`config.mk`:
```
export PLATFORM = asap7
export DESIGN_NAME = bloco_operacional_flat
export DESIGN_NICKNAME = d
export VERILOG_FILES = /design/src/rtl/proc_pkg.sv /design/src/rtl/bloco_operacional_if.sv /design/src/rtl/banco_registradores.sv /design/src/rtl/bloco_operacional.sv /design/src/flat_wrapper.sv
export SDC_FILE = /design/constraint.sdc
export NUM_CORES = 1
export LEC_CHECK = 0
export CAP_MARGIN = 0
export CORE_UTILIZATION = 40
export CORNER = BC
export DETAILED_ROUTE_END_ITERATION = 8
export DONT_BUFFER_PORTS = 1
export GPL_TIMING_DRIVEN = 0
export PLACE_DENSITY = 0.58
export SETUP_SLACK_MARGIN = 5.0
export SLEW_MARGIN = 20
export SYNTH_ARGS = -nofsm -noshare
export SYNTH_HDL_FRONTEND = slang
export SYNTH_SLANG_ARGS = --single-unit
```
`constraint.sdc`:
```
# times in ps, capacitances in fF
create_clock -name clk -period 415 [get_ports clk]
set_clock_uncertainty 10 [all_clocks]
set_input_delay 0 -clock clk [delete_from_list [all_inputs] [get_ports clk]]
set_output_delay 0 -clock clk [all_outputs]
set_load 5 [all_outputs]
```
`src/rtl/proc_pkg.sv`:
```
// Shared processor types: controller states, opcodes and datapath selects.
// Width defaults used by the datapath, its register file and its bus interface.
package proc_pkg;

  localparam int DATA_W_DEF  = 8;
  localparam int RADDR_W_DEF = 4;

  typedef enum logic [1:0] {
    ALU_PASS = 2'b00,
    ALU_ADD  = 2'b01,
    ALU_SUB  = 2'b10,
    ALU_ZERO = 2'b11
  } alu_op_t;

  typedef enum logic [1:0] {
    SEL_ALU   = 2'b00,
    SEL_MEM   = 2'b01,
    SEL_CONST = 2'b10,
    SEL_NONE  = 2'b11
  } rf_sel_t;

  typedef enum logic [3:0] {
    OP_MOV   = 4'h0,
    OP_MOVST = 4'h1,
    OP_ADD   = 4'h2,
    OP_MOVC  = 4'h3,
    OP_SUB   = 4'h4,
    OP_JMPZ  = 4'h5
  } opcode;

  typedef enum logic [3:0] {
    S_INIT,
    S_FETCH,
    S_DECODE,
    S_LOAD,
    S_STORE,
    S_ADD,
    S_LOADCONST,
    S_SUB,
    S_JUMPIFZERO,
    S_JUMPIFZERO_JMP
  } statetype;

  function automatic logic add_ovf(
    input logic a_msb,
    input logic b_msb,
    input logic y_msb
  );
    return (a_msb == b_msb) && (y_msb != a_msb);
  endfunction

  function automatic logic sub_ovf(
    input logic a_msb,
    input logic b_msb,
    input logic y_msb
  );
    return (a_msb != b_msb) && (y_msb != a_msb);
  endfunction

endpackage

```
`src/rtl/bloco_operacional_if.sv`:
```
// Control/memory bus between the controller, data memory and the datapath.
// master = controller/memory side, slave = datapath side.
interface bloco_operacional_if
  import proc_pkg::*;
#(
  parameter int DATA_W  = DATA_W_DEF,
  parameter int RADDR_W = RADDR_W_DEF
) ();

  logic [DATA_W-1:0]  D_rdata;
  logic [DATA_W-1:0]  D_wdata;
  logic [DATA_W-1:0]  RF_W_data;
  logic               RF_s0;
  logic               RF_s1;
  logic [RADDR_W-1:0] RF_W_addr;
  logic [RADDR_W-1:0] RF_Rp_addr;
  logic [RADDR_W-1:0] RF_Rq_addr;
  logic               RF_W_wr;
  logic               RF_Rp_rd;
  logic               RF_Rq_rd;
  logic               RF_Rp_zero;
  logic               alu_s0;
  logic               alu_s1;

  modport master (
    output D_rdata,
    output RF_W_data,
    output RF_s0,
    output RF_s1,
    output RF_W_addr,
    output RF_Rp_addr,
    output RF_Rq_addr,
    output RF_W_wr,
    output RF_Rp_rd,
    output RF_Rq_rd,
    output alu_s0,
    output alu_s1,
    input  D_wdata,
    input  RF_Rp_zero
  );

  modport slave (
    input  D_rdata,
    input  RF_W_data,
    input  RF_s0,
    input  RF_s1,
    input  RF_W_addr,
    input  RF_Rp_addr,
    input  RF_Rq_addr,
    input  RF_W_wr,
    input  RF_Rp_rd,
    input  RF_Rq_rd,
    input  alu_s0,
    input  alu_s1,
    output D_wdata,
    output RF_Rp_zero
  );

endinterface

```
`src/rtl/banco_registradores.sv`:
```
// Register file: one write port, two enabled read ports, one debug read port.
// Reads are combinational and see the pre-write value during a write cycle.
module banco_registradores
  import proc_pkg::*;
#(
  parameter int DATA_W  = DATA_W_DEF,
  parameter int RADDR_W = RADDR_W_DEF
) (
  input  logic               clk,
  input  logic               reset,
  input  logic               w_wr,
  input  logic [RADDR_W-1:0] w_addr,
  input  logic [DATA_W-1:0]  w_data,
  input  logic               rp_rd,
  input  logic [RADDR_W-1:0] rp_addr,
  output logic [DATA_W-1:0]  rp_data,
  input  logic               rq_rd,
  input  logic [RADDR_W-1:0] rq_addr,
  output logic [DATA_W-1:0]  rq_data,
  input  logic [RADDR_W-1:0] dbg_addr,
  output logic [DATA_W-1:0]  dbg_data
);

  localparam int NREGS = 2 ** RADDR_W;

  logic [DATA_W-1:0] rf [NREGS];

  always_ff @(posedge clk) begin
    if (!reset) begin
      for (int i = 0; i < NREGS; i++) begin
        rf[i] <= '0;
      end
    end else if (w_wr) begin
      rf[w_addr] <= w_data;
    end
  end

  assign rp_data  = rp_rd ? rf[rp_addr] : '0;
  assign rq_data  = rq_rd ? rf[rq_addr] : '0;
  assign dbg_data = rf[dbg_addr];

endmodule

```
`src/rtl/bloco_operacional.sv`:
```
// Processor datapath: register file, 8-bit ALU, 3:1 write-source mux and
// carry/overflow flags captured on ALU-sourced writes.
module bloco_operacional
  import proc_pkg::*;
#(
  parameter int DATA_W  = DATA_W_DEF,
  parameter int RADDR_W = RADDR_W_DEF
) (
  input  logic               clk,
  input  logic               reset,
  bloco_operacional_if.slave bus,
  output logic               carry,
  output logic               ovf,
  input  logic [RADDR_W-1:0] dbg_addr,
  output logic [DATA_W-1:0]  dbg_data
);

  localparam int MSB = DATA_W - 1;

  alu_op_t alu_op;
  rf_sel_t rf_sel;

  logic [DATA_W-1:0] rp;
  logic [DATA_W-1:0] rq;
  logic [DATA_W-1:0] alu_y;
  logic [DATA_W-1:0] w_data;
  logic [DATA_W:0]   sum;
  logic [DATA_W:0]   dif;
  logic              alu_c;
  logic              alu_v;
  logic              flag_upd;

  assign alu_op = alu_op_t'({bus.alu_s1, bus.alu_s0});
  assign rf_sel = rf_sel_t'({bus.RF_s1, bus.RF_s0});

  banco_registradores #(
    .DATA_W  (DATA_W),
    .RADDR_W (RADDR_W)
  ) u_rf (
    .clk      (clk),
    .reset    (reset),
    .w_wr     (bus.RF_W_wr),
    .w_addr   (bus.RF_W_addr),
    .w_data   (w_data),
    .rp_rd    (bus.RF_Rp_rd),
    .rp_addr  (bus.RF_Rp_addr),
    .rp_data  (rp),
    .rq_rd    (bus.RF_Rq_rd),
    .rq_addr  (bus.RF_Rq_addr),
    .rq_data  (rq),
    .dbg_addr (dbg_addr),
    .dbg_data (dbg_data)
  );

  // One extra bit holds the carry out / borrow.
  assign sum = {1'b0, rp} + {1'b0, rq};
  assign dif = {1'b0, rp} - {1'b0, rq};

  always_comb begin
    alu_y = '0;
    alu_c = 1'b0;
    alu_v = 1'b0;
    unique case (alu_op)
      ALU_PASS: begin
        alu_y = rp;
      end
      ALU_ADD: begin
        alu_y = sum[DATA_W-1:0];
        alu_c = sum[DATA_W];
        alu_v = add_ovf(rp[MSB], rq[MSB], sum[MSB]);
      end
      ALU_SUB: begin
        alu_y = dif[DATA_W-1:0];
        alu_c = dif[DATA_W];
        alu_v = sub_ovf(rp[MSB], rq[MSB], dif[MSB]);
      end
      ALU_ZERO: begin
        alu_y = '0;
      end
      default: begin
        alu_y = '0;
      end
    endcase
  end

  always_comb begin
    w_data = '0;
    unique case (rf_sel)
      SEL_ALU:   w_data = alu_y;
      SEL_MEM:   w_data = bus.D_rdata;
      SEL_CONST: w_data = bus.RF_W_data;
      SEL_NONE:  w_data = '0;
      default:   w_data = '0;
    endcase
  end

  assign flag_upd = bus.RF_W_wr && (rf_sel == SEL_ALU);

  always_ff @(posedge clk) begin
    if (!reset) begin
      carry <= 1'b0;
      ovf   <= 1'b0;
    end else if (flag_upd) begin
      carry <= alu_c;
      ovf   <= alu_v;
    end
  end

  // rp is already forced to 0 when the port is disabled, hence the qualifier.
  assign bus.RF_Rp_zero = bus.RF_Rp_rd && (rp == '0);
  assign bus.D_wdata    = rp;

endmodule

```
`src/flat_wrapper.sv`:
```
// flat-port wrapper written by rule: the top's interface ports become plain ports
module bloco_operacional_flat import proc_pkg::*;
#(
  parameter int DATA_W  = DATA_W_DEF,
  parameter int RADDR_W = RADDR_W_DEF
)
  (clk, reset, carry, ovf, dbg_addr, dbg_data, bus_D_rdata, bus_RF_W_data, bus_RF_s0, bus_RF_s1, bus_RF_W_addr, bus_RF_Rp_addr, bus_RF_Rq_addr, bus_RF_W_wr, bus_RF_Rp_rd, bus_RF_Rq_rd, bus_alu_s0, bus_alu_s1, bus_D_wdata, bus_RF_Rp_zero);
  bloco_operacional_if #(.DATA_W(DATA_W), .RADDR_W(RADDR_W)) bus_i ();
  input  logic clk;
  input  logic reset;
  output logic carry;
  output logic ovf;
  input  logic [RADDR_W-1:0] dbg_addr;
  output logic [DATA_W-1:0] dbg_data;
  input wire logic [$bits(bus_i.D_rdata)-1:0] bus_D_rdata;
  input wire logic [$bits(bus_i.RF_W_data)-1:0] bus_RF_W_data;
  input wire logic [$bits(bus_i.RF_s0)-1:0] bus_RF_s0;
  input wire logic [$bits(bus_i.RF_s1)-1:0] bus_RF_s1;
  input wire logic [$bits(bus_i.RF_W_addr)-1:0] bus_RF_W_addr;
  input wire logic [$bits(bus_i.RF_Rp_addr)-1:0] bus_RF_Rp_addr;
  input wire logic [$bits(bus_i.RF_Rq_addr)-1:0] bus_RF_Rq_addr;
  input wire logic [$bits(bus_i.RF_W_wr)-1:0] bus_RF_W_wr;
  input wire logic [$bits(bus_i.RF_Rp_rd)-1:0] bus_RF_Rp_rd;
  input wire logic [$bits(bus_i.RF_Rq_rd)-1:0] bus_RF_Rq_rd;
  input wire logic [$bits(bus_i.alu_s0)-1:0] bus_alu_s0;
  input wire logic [$bits(bus_i.alu_s1)-1:0] bus_alu_s1;
  output wire logic [$bits(bus_i.D_wdata)-1:0] bus_D_wdata;
  output wire logic [$bits(bus_i.RF_Rp_zero)-1:0] bus_RF_Rp_zero;
  assign bus_i.D_rdata = bus_D_rdata;
  assign bus_i.RF_W_data = bus_RF_W_data;
  assign bus_i.RF_s0 = bus_RF_s0;
  assign bus_i.RF_s1 = bus_RF_s1;
  assign bus_i.RF_W_addr = bus_RF_W_addr;
  assign bus_i.RF_Rp_addr = bus_RF_Rp_addr;
  assign bus_i.RF_Rq_addr = bus_RF_Rq_addr;
  assign bus_i.RF_W_wr = bus_RF_W_wr;
  assign bus_i.RF_Rp_rd = bus_RF_Rp_rd;
  assign bus_i.RF_Rq_rd = bus_RF_Rq_rd;
  assign bus_i.alu_s0 = bus_alu_s0;
  assign bus_i.alu_s1 = bus_alu_s1;
  assign bus_D_wdata = bus_i.D_wdata;
  assign bus_RF_Rp_zero = bus_i.RF_Rp_zero;
  bloco_operacional #(.DATA_W(DATA_W), .RADDR_W(RADDR_W)) u_core (.clk(clk), .reset(reset), .bus(bus_i), .carry(carry), .ovf(ovf), .dbg_addr(dbg_addr), .dbg_data(dbg_data));
endmodule
```
==> impl_metrics.csv, run 1 <==
group,metric,value,unit
critical_path,endpoint_kind,"flop",
clocking,cts-buffers-inserted,17,
critical_path,r2r_cells,16,
route,m2_length,2220,µm
floorplanning,die_width,22.3,µm
yosys,yosys_warnings,1,
sta,hold_ws,0.287,ps
power,peakVddDrop,3070,µV
floorplanning,row_count,74,
final_layout,multi_input_area,111,µm²
sta,hold_violations,0,
critical_path,crit_type,"reg2reg",
sta,rsz0062_at_grt,"true",
route,drt_iter0_markers,535,
final_layout,diodes,0,
final_layout,area_growth,12.1,%
run_status,run_status,"finished clean",
floorplanning,ioPinCount,60,
placement,gp_congestion,0.673,
yosys,synthFlopType,"DFFHQNx1",
yosys,synth_cell_types,48,
final_layout,final_cell_mix,"NAND2x1 (182), BUFx2 (179), AO21x1 (164)",
sta,maxSlewViolCount,0,
route,num_vias,16014,
sta,final.setup.tns,0,ps
route,m3_length,3010,µm
yosys,syn_nets,1535,
global_route,grt.total_usage,0.148,
clocking,insertion_delay,66,ps
final_layout,utilization,0.457,
min_path,hold_path_class,"in2reg",
yosys,synth-seq-area-share,0.230,
yosys,syn_area,165,µm²
clocking,cts_tree,"built",
min_path,holdPathStages,6,
global_route,grt_pass1_vias,13200,
floorplanning,die_area,497,µm²
global_route,grt_pass1_wl,8690,µm
floorplanning,core_area,405,µm²
critical_path,cp_max_fo,8,
power,p_leak,134,nW
floorplanning,initial_core_util,0.407,
final_layout,drive_above_1_share,0.410,
placement,io_buffers,0,
sta,final-setup-viol-count,0,
route,wl_m4,891,µm
clocking,cts_buffer_depth,2,
power,p_per_area,8440,nW/µm²
route,post_drt_wl_per_cell,3.56,µm
sta,fin_crit,404,ps
yosys,syn_area_per_cell,0.110,µm²
final_layout,fill_cells,2140,
yosys,synth_cells,1492,
clocking,root_buffer,"BUFx4",
sta,finalCritPeriodShare,0.972,
placement,dp_hpwl,4790,µm
sta,relSlewSlack,0.799,
final_layout,design_area,185,µm²
clocking,htree_num_levels,4,
final_layout,final_common_cell,"NAND2x1",
global_route,grt_max_degree,17,
critical_path,crit_required,466,ps
route,first_pass_iters,6,
yosys,synth.ff_latch_count,130,
flow_run,maxCapViolations,0,
route,drc,0,
yosys,synthArstFlopShare,0,
placement,dpl_cell_area,169,µm²
critical_path,start_kind,"flop",
clocking,cts_sinks,130,
final_layout,fin_nets,1667,
route,vias_per_cell,8.97,
global_route,globalRoute.totalOverflow,0,
critical_path,arrival,455,ps
route,antenna_left,0,
route,routed_wirelength,6350,µm
sta,clock.fmax,2.48,GHz
sta,tightest_slew,64.5,ps
floorplanning,die_y,22.3,µm
clocking,cts.clk_slew.worst_paths,13,ps
final_layout,seq_area,38.0,µm²
[state kept, by name, summed over array words and instances, names as in the netlist]
signal and flops:
u_core.u_rf.rf 128, u_core.carry 1, u_core.ovf 1
[path summary, 6_finish.rpt]
kind	from	endpoint	slack, ps
worst max-delay path	u_core.u_rf.rf[11][0]	u_core.u_rf.rf[12][6]	11
worst min-delay path	bus_D_rdata[7]	u_core.u_rf.rf[3][7]	0.3
worst max register to register	u_core.u_rf.rf[11][0]	u_core.u_rf.rf[12][6]	11
worst min register to register	u_core.u_rf.rf[4][4]	u_core.u_rf.rf[4][4]	49
[cell families after synthesis]
group                    after synthesis  synth area share
AND/OR/NAND/NOR                      570             0.310
AO/OA/AOI/OAI                        503             0.344
buffers and inverters                271            0.0997
flip-flops                           130             0.230
adder cells (fa/ha/maj)               10           0.00885
XOR/XNOR                               8           0.00779
[routing by layer]
metal	vias up	track usage	share of wire
M1	5563	-	-
M2	8797	0.338	0.35
M3	1509	0.297	0.47
M4	143	0.0464	0.14
M5	2	0.0374	0.035
M6	0	0	0
M7	-	0	0
[critical path, stage by stage (launching register included)]
cell	delay (ps)
DFFHQNx2	49
NAND2x1	8
OA211x2	29
OA33x2	33
AND3x1	15
BUFx4f	20
AND2x4	21
FAx1	19
INVx1	12
OA31x2	24
OR2x2	17
OA22x2	20
OR3x1	19
AO32x1	21
AO21x2	25
BUFx2	24
AO221x1	23
[cell usage after synthesis, types with 9 or more instances]
| library cell | instances | area share |
|---|---|---|
| AND3x1 | 147 | 0.078 |
| OR2x2 | 12 | 0.0064 |
| NOR3x1 | 10 | 0.0097 |
| AOI21x1 | 9 | 0.0064 |
| AO22x1 | 10 | 0.0080 |
| OA211x2 | 157 | 0.11 |
| NAND2x1 | 182 | 0.097 |
| NOR2x1 | 25 | 0.013 |
| AND2x2 | 115 | 0.061 |
| OR3x1 | 65 | 0.035 |
| OA21x2 | 51 | 0.032 |
| DFFHQNx1 | 130 | 0.23 |
| AO21x2 | 22 | 0.014 |
| BUFx3 | 18 | 0.0096 |
| AO221x1 | 41 | 0.036 |
| INVx1 | 157 | 0.042 |
| AO21x1 | 164 | 0.087 |
| BUFx2 | 81 | 0.036 |
[repair_timing]
action / CTS / global route
endpoints found under the hold margin: 130 / 0
pin swaps: 1 / 3
resized for setup: 10 / 3
setup endpoints to repair: 38 / 19
hold buffers: 100 / 0
setup buffers: 6 / 7
[layout make-up]
type | instances | share of cell area
clock buffers | 24 | 0.0320
flip-flops and latches | 130 | 0.206
clock inverters | 8 | 0.00545
inverters | 160 | 0.0382
well taps | 148 | 0.0234
plain buffers | 111 | 0.0515
repair buffers | 113 | 0.0457
multi-input cells | 1091 | 0.598
[power by group]
group / total [mW] / switching, mW / internal [mW]
logic: 0.416 / 0.236 / 0.180
registers: 0.488 / 0.00625 / 0.482
clock network: 0.656 / 0.231 / 0.425
total: 1.56 / 0.473 / 1.09
[through the flow]
step                      std cells  power, mW  setup WS [ps]
after floorplan                1492      0.817           40.8
after global placement         1640      0.879          -12.7
after detailed placement       1640      0.880          -12.8
after CTS                      1778       1.55           6.95
after global routing           1785       1.58           4.40
final                          1785       1.56           11.5
Note: power is estimated with default switching activity, not from simulation.
==> run 2, diff against run 1 <==
Settings changed: SETUP_SLACK_MARGIN 5.0 to 20.0, SKIP_LAST_GASP from default to 1.
==> run 2 against run 1 <==
  * Final cell count increased by 1.1%
  * Die area did not move
  * Sequential cell count stayed put
  * Critical path depth down 3
==> impl_metrics.csv, run 2 (synthesis results as in run 1) <==
group,metric,value,unit
final_layout,fin_nets,1687,
final_layout,area_growth,13.3,%
critical_path,critical_path.top_delay_family,"compound AO/OA/AOI/OAI gates",
placement,dp_slack,-12.8,ps
route,drt_iter0_markers,574,
global_route,grt.total_usage,0.149,
clocking,cts.clk_slew.worst_paths,13,ps
route,routed_wirelength,6390,µm
critical_path,arrival,445,ps
sta,relSlewSlack,0.802,
final_layout,largest_reg_flops,128,
critical_path,crit_required,466,ps
clocking,root_buffer,"BUFx4",
route,post_drt_wl_per_cell,3.54,µm
final_layout,seq_area,38.1,µm²
sta,rsz0062_at_grt,"true",
critical_path,reg2reg_slack,20,ps
floorplanning,row_count,74,
global_route,globalRoute.totalOverflow,0,
clocking,cts-buffers-inserted,17,
sta,final-setup-viol-count,0,
sta,fin_crit,395,ps
sta,hold_violations,0,
critical_path,regToRegStartpoint,"u_core.u_rf.rf[1][6]",
floorplanning,initial_core_util,0.407,
critical_path,critical_path.max_stage_delay,54,ps
route,antenna_left,0,
route,num_vias,16235,
final_layout,drive_above_1_share,0.422,
flow_run,maxCapViolations,0,
final_layout,multi_input_area,111,µm²
power,power,1.57,mW
global_route,grt_pass1_wl,8750,µm
run_status,run_status,"finished clean",
critical_path,cp_max_fo,10,
sta,maxSlewViolCount,0,
sta,setup_ws,20.4,ps
final_layout,design_area,187,µm²
min_path,holdPathStages,6,
clocking,cts_tree,"built",
power,p_per_area,8400,nW/µm²
critical_path,critPathMostFrequentCell,"OA211x2",
placement,gp_congestion,0.673,
floorplanning,die_area,497,µm²
floorplanning,core_area,405,µm²
placement,dpl_cell_area,169,µm²
clocking,htree_num_levels,4,
critical_path,start_kind,"flop",
final_layout,diodes,0,
power,peakVddDrop,3090,µV
min_path,hold_path_class,"in2reg",
critical_path,crit_type,"reg2reg",
route,first_pass_iters,6,
floorplanning,ioPinCount,60,
critical_path,r2r_cells,13,
critical_path,r2r-end,"u_core.u_rf.rf[10][7]",
global_route,grt_pass1_vias,13285,
power,p_leak,136,nW
placement,io_buffers,0,
sta,tightest_slew,63.4,ps
floorplanning,die_y,22.3,µm
min_path,min_delay_worst_endpoint,"u_core.u_rf.rf[3][7]",
floorplanning,die_width,22.3,µm
critical_path,crit_path_top_delay_cell,"DFFHQNx1",
min_path,min-delay-start,"bus_D_rdata[7]",
route,drc,0,
clocking,cts_buffer_depth,2,
final_layout,final_common_cell,"BUFx2",
placement,dp_hpwl,4790,µm
sta,finalCritPeriodShare,0.951,
final_layout,fill_cells,2159,
clocking,cts_sinks,130,
global_route,grt_max_degree,17,
final_layout,top_register,"u_core.u_rf.rf",
critical_path,endpoint_kind,"flop",
clocking,insertion_delay,66,ps
critical_path,path_cells,"NAND2x1 -> OA211x2 -> OR3x1 -> AO33x2 -> OR3x1 -> OA211x2 -> AO21x1 -> OA211x2 -> OR4x1 -> OA21x2 -> BUFx6f -> BUFx2 -> AO21x2",
final_layout,top_regs,"u_core.u_rf.rf (128), u_core.carry (1), u_core.ovf (1)",
sta,clock.fmax,2.53,GHz
critical_path,path_buf_inv,2,
route,vias_per_cell,8.99,
final_layout,final_cell_mix,"BUFx2 (186), NAND2x1 (182), AO21x1 (163)",
==> run 2: final cells by class <==
class,instances,area share
Inverter,160,0.0380
Tap cell,148,0.0231
Multi-Input combinational cell,1091,0.592
Timing Repair Buffer,133,0.0545
Clock inverter,8,0.00539
Buffer,111,0.0514
Sequential cell,130,0.204
Clock buffer,24,0.0316
==> run 2: worst max path at each step <==
stage / startpoint / endpoint / slack (ps) / depth (start not counted)
final: u_core.u_rf.rf[1][6] / u_core.u_rf.rf[10][7] / 20 / 13
after global routing: u_core.u_rf.rf[11][0] / u_core.u_rf.rf[7][6] / 16 / 16
after CTS: u_core.u_rf.rf[11][0] / u_core.u_rf.rf[7][6] / 22 / 16
after detailed placement: u_core.u_rf.rf[11][0] / u_core.u_rf.rf[7][4] / -13 / 16
after global placement: u_core.u_rf.rf[15][0] / u_core.u_rf.rf[11][4] / -13 / 16
after floorplan: u_core.u_rf.rf[3][0] / u_core.u_rf.rf[10][6] / 41 / 16
==> run 2: metal layers <==
metal  routed length [µm]  GRT usage
M2                   2220      0.338
M3                   3030      0.298
M4                    916     0.0499
M5                    216     0.0373
M6                     11          0
M7                      3          0
==> run 2: repair_timing <==
item                                    CTS  global route
gates resized for setup                  16            11
endpoints found under the hold margin   130             3
setup buffers                            15            10
gates cloned                              1             0
endpoints found under the setup margin   46            58
pin swaps                                 2             7
hold buffers                            106             1
==> run 2: report_power, final <==
part | internal (mW) | leakage (nW) | switching [mW] | total, mW
Sequential | 0.482 | 21.9 | 0.00615 | 0.488
Clock | 0.425 | 6.44 | 0.231 | 0.656
Combinational | 0.185 | 108 | 0.238 | 0.423
==> run 2: worst register-to-register path, delay by kind of cell, from the launching register on <==
family	cells	stage delay, ps
AND/OR/NAND/NOR	4	92
AO/OA/AOI/OAI	7	193
buffers and inverters	2	41
flip-flops	1	54
==> run 2: per-stage QoR <==
stage,hold WS (ps),cells,TNS [ps],utilization
after floorplan,4.68,1492,0,-
after detailed placement,6.24,1640,-197,0.418
after global placement,6.20,1640,-200,0.418
after CTS,0.864,1794,0,0.458
final,0.752,1805,0,0.461
after global routing,0.315,1805,0,0.461
==> run 3, diff against run 2 <==
Settings changed: SYNTH_HIERARCHICAL from default to 1, SYNTH_MINIMUM_KEEP_SIZE from default to 0.
==> run 3 against run 2 <==
  * Synthesized cell count fell by 7.9%
  * Routed wire length fell by 12%
  * Die area fell by 7.3%
  * Setup slack lost 21 ps
  * Total power down 4.6%
  * Critical path depth up 4
  * Clock power decreased by 13%
  * Sequential share of layout area is 1.8 points higher
  * Final cell count fell by 8.3%
  * Via count shrank 12%
  * The run now ends with setup timing unresolved
  * Cell area down 8.4%
==> impl_metrics.csv, run 3 <==
group,metric,value,unit
floorplanning,core_area,372,µm²
sta,maxSlewViolCount,0,
route,antenna_left,0,
final_layout,final_cell_mix,"AO21x1 (261), INVx1 (160), AND2x2 (150)",
floorplanning,die_y,21.5,µm
placement,gp_congestion,0.671,
power,seqPwrFrac,0.327,
critical_path,start_kind,"flop",
critical_path,crit_type,"reg2reg",
power,power,1.50,mW
final_layout,fin_cells,1656,
route,first_pass_iters,4,
clocking,cts.clk_slew.worst_paths,11,ps
power,p_clk_frac,0.382,
flow_run,maxCapViolations,0,
placement,dp_hpwl,4110,µm
route,m2_length,2060,µm
global_route,grt_pass1_wl,7770,µm
clocking,cts_tree,"built",
clocking,cts-buffers-inserted,17,
global_route,grt.total_usage,0.144,
yosys,synthArstFlopShare,0,
route,num_vias,14247,
sta,final-setup-viol-count,1,
placement,io_buffers,0,
final_layout,diodes,0,
final_layout,top_register,"u_core/u_rf/rf",
sta,fin_crit,415,ps
power,p_sw_frac,0.293,
floorplanning,initial_core_util,0.408,
clocking,insertion_delay,63,ps
clocking,cts_buffer_depth,2,
run_status,violations,"setup timing",
yosys,synth_cell_types,44,
critical_path,endpoint_kind,"flop",
route,wl_m4,756,µm
final_layout,final_common_cell,"AO21x1",
yosys,synth_cells,1374,
power,p_sw,0.438,mW
global_route,grt_pass1_vias,11873,
floorplanning,die_width,21.5,µm
yosys,syn_area,152,µm²
clocking,root_buffer,"BUFx4",
power,internal_power,1.06,mW
yosys,netlist_top_cells_area,"DFFHQNx1 (25%), AO21x1 (15%), AND2x2 (8.7%)",
power,p_per_area,8750,nW/µm²
yosys,synth_area_leader_cell,"DFFHQNx1",
critical_path,crit_required,459,ps
sta,hold_violations,0,
global_route,globalRoute.totalOverflow,0,
run_status,run_status,"finished, violations left",
sta,setup_ws,-0.460,ps
final_layout,largest_reg_flops,128,
floorplanning,row_count,71,
yosys,synth-seq-area-share,0.250,
clocking,cts_sinks,130,
yosys,synth_top_area_frac,0.250,
sta,rsz0062_at_grt,"true",
final_layout,fin_nets,1548,
yosys,synthFlopType,"DFFHQNx1",
sta,relSlewSlack,0.765,
critical_path,arrival,459,ps
clocking,htree_num_levels,4,
route,vias_per_cell,8.60,
sta,tightest_slew,75.1,ps
sta,finalCritPeriodShare,1.00,
yosys,syn_area_per_cell,0.110,µm²
critical_path,cp_max_fo,5,
final_layout,drive_above_1_share,0.394,
power,p_leak,121,nW
yosys,synth_top_cells_by_count,"AO21x1 (261), INVx1 (162), AND2x2 (151)",
sta,clock.fmax,2.41,GHz
final_layout,area_growth,12.9,%
route,drt_iter0_markers,354,
yosys,synth.ff_latch_count,130,
route,post_drt_wl_per_cell,3.40,µm
yosys,syn_nets,1417,
floorplanning,die_area,461,µm²
power,combPwrFrac,0.292,
route,routed_wirelength,5640,µm
power,peakVddDrop,3200,µV
critical_path,reg2reg_slack,-0.5,ps
placement,dp.cells,1516,
yosys,yosys_warnings,34,
min_path,hold_path_class,"in2reg",
floorplanning,ioPinCount,60,
yosys,yosysMostFrequentCell,"AO21x1",
route,drc,0,
global_route,grt_max_degree,17,
final_layout,top_regs,"u_core/u_rf/rf (128), u_core/carry (1), u_core/ovf (1)",
route,m3_length,2690,µm
-- run 3: cell types whose count changed in the layout (fill, tap and decap cells not counted), moves of 15 or more --
cell	delta
BUFx2	-41
NAND2x1	-87
OA21x2	-33
AO221x1	-21
OR3x1	-52
OAI22x1	+15
AND2x2	+36
OA211x2	-85
AO21x1	+98
-- run 3: area by class of cell --
type	instances	area, µm²
Buffer	100	9.24
Timing Repair Buffer	112	9.07
Clock buffer	28	5.60
Sequential cell	130	38.0
Multi-Input combinational cell	979	97.7
Tap cell	142	4.14
Fill cell	1998	201
Inverter	165	7.29
-- run 3: timing repair --
item / CTS / global route
hold buffers: 80 / 2
pin swaps: 15 / 15
setup buffers: 21 / 4
endpoints found under the setup margin: 78 / 81
gates resized for setup: 35 / 9
hold endpoints to repair: 130 / 1
cloned: 4 / 1
-- run 3: power groups by stage --
stage | clock network (mW) | logic [mW] | registers [mW]
floorplan | 0 | 0.323 | 0.501
global placement | 0 | 0.380 | 0.503
detailed placement | 0 | 0.380 | 0.503
CTS | 0.570 | 0.421 | 0.489
global route | 0.586 | 0.445 | 0.489
finish | 0.571 | 0.436 | 0.489
-- run 3: metal layers --
layer,global-route usage,share of wire
M7,0,0
M2,0.325,0.37
M5,0.0249,0.021
M6,0,0.00089
M4,0.0565,0.13
M3,0.292,0.48
-- run 3: cells by family after synthesis --
kind of cell | synth area share
compound gates | 0.343
simple gates | 0.283
buf+inv | 0.106
flops | 0.250
fa+ha+maj | 0.0114
xor+xnor | 0.00635
-- run 3: worst max-delay path: stages (launching register included) --
cell      delay [ps]
DFFHQNx1          48
AND2x2            23
AO21x1            16
AO222x2           31
OAI22x1           33
INVx2             12
AND2x4            17
FAx1              15
INVx1             14
MAJx2             25
AO221x1           24
BUFx3             17
NAND2x2            7
AND4x1            22
OR5x1             16
OA21x2            26
BUFx6f            20
AO21x2            15
-- run 3: final timing paths --
check                                to             startpoint  depth (start not counted)
setup / recovery   u_core/u_rf/rf[0][6]  u_core/u_rf/rf[11][0]                         17
setup reg to reg   u_core/u_rf/rf[0][6]  u_core/u_rf/rf[11][0]                         17
hold reg to reg    u_core/u_rf/rf[1][4]   u_core/u_rf/rf[1][4]                          3
hold / removal    u_core/u_rf/rf[10][6]              bus_RF_s1                          4
-- run 3: through the flow --
stage | hold slack, ps | util | area [µm²] | setup WS, ps | TNS, ps
floorplan | 2.24 | - | 152 | 20.4 | 0
global placement | 3.32 | 0.419 | 156 | -34.4 | -1158
detailed placement | 3.14 | 0.419 | 156 | -34.9 | -1168
CTS | 0.320 | 0.458 | 170 | 1.03 | 0
global route | 0.375 | 0.460 | 171 | -9.89 | -154
finish | 2.51 | 0.460 | 171 | -0.460 | -0.460
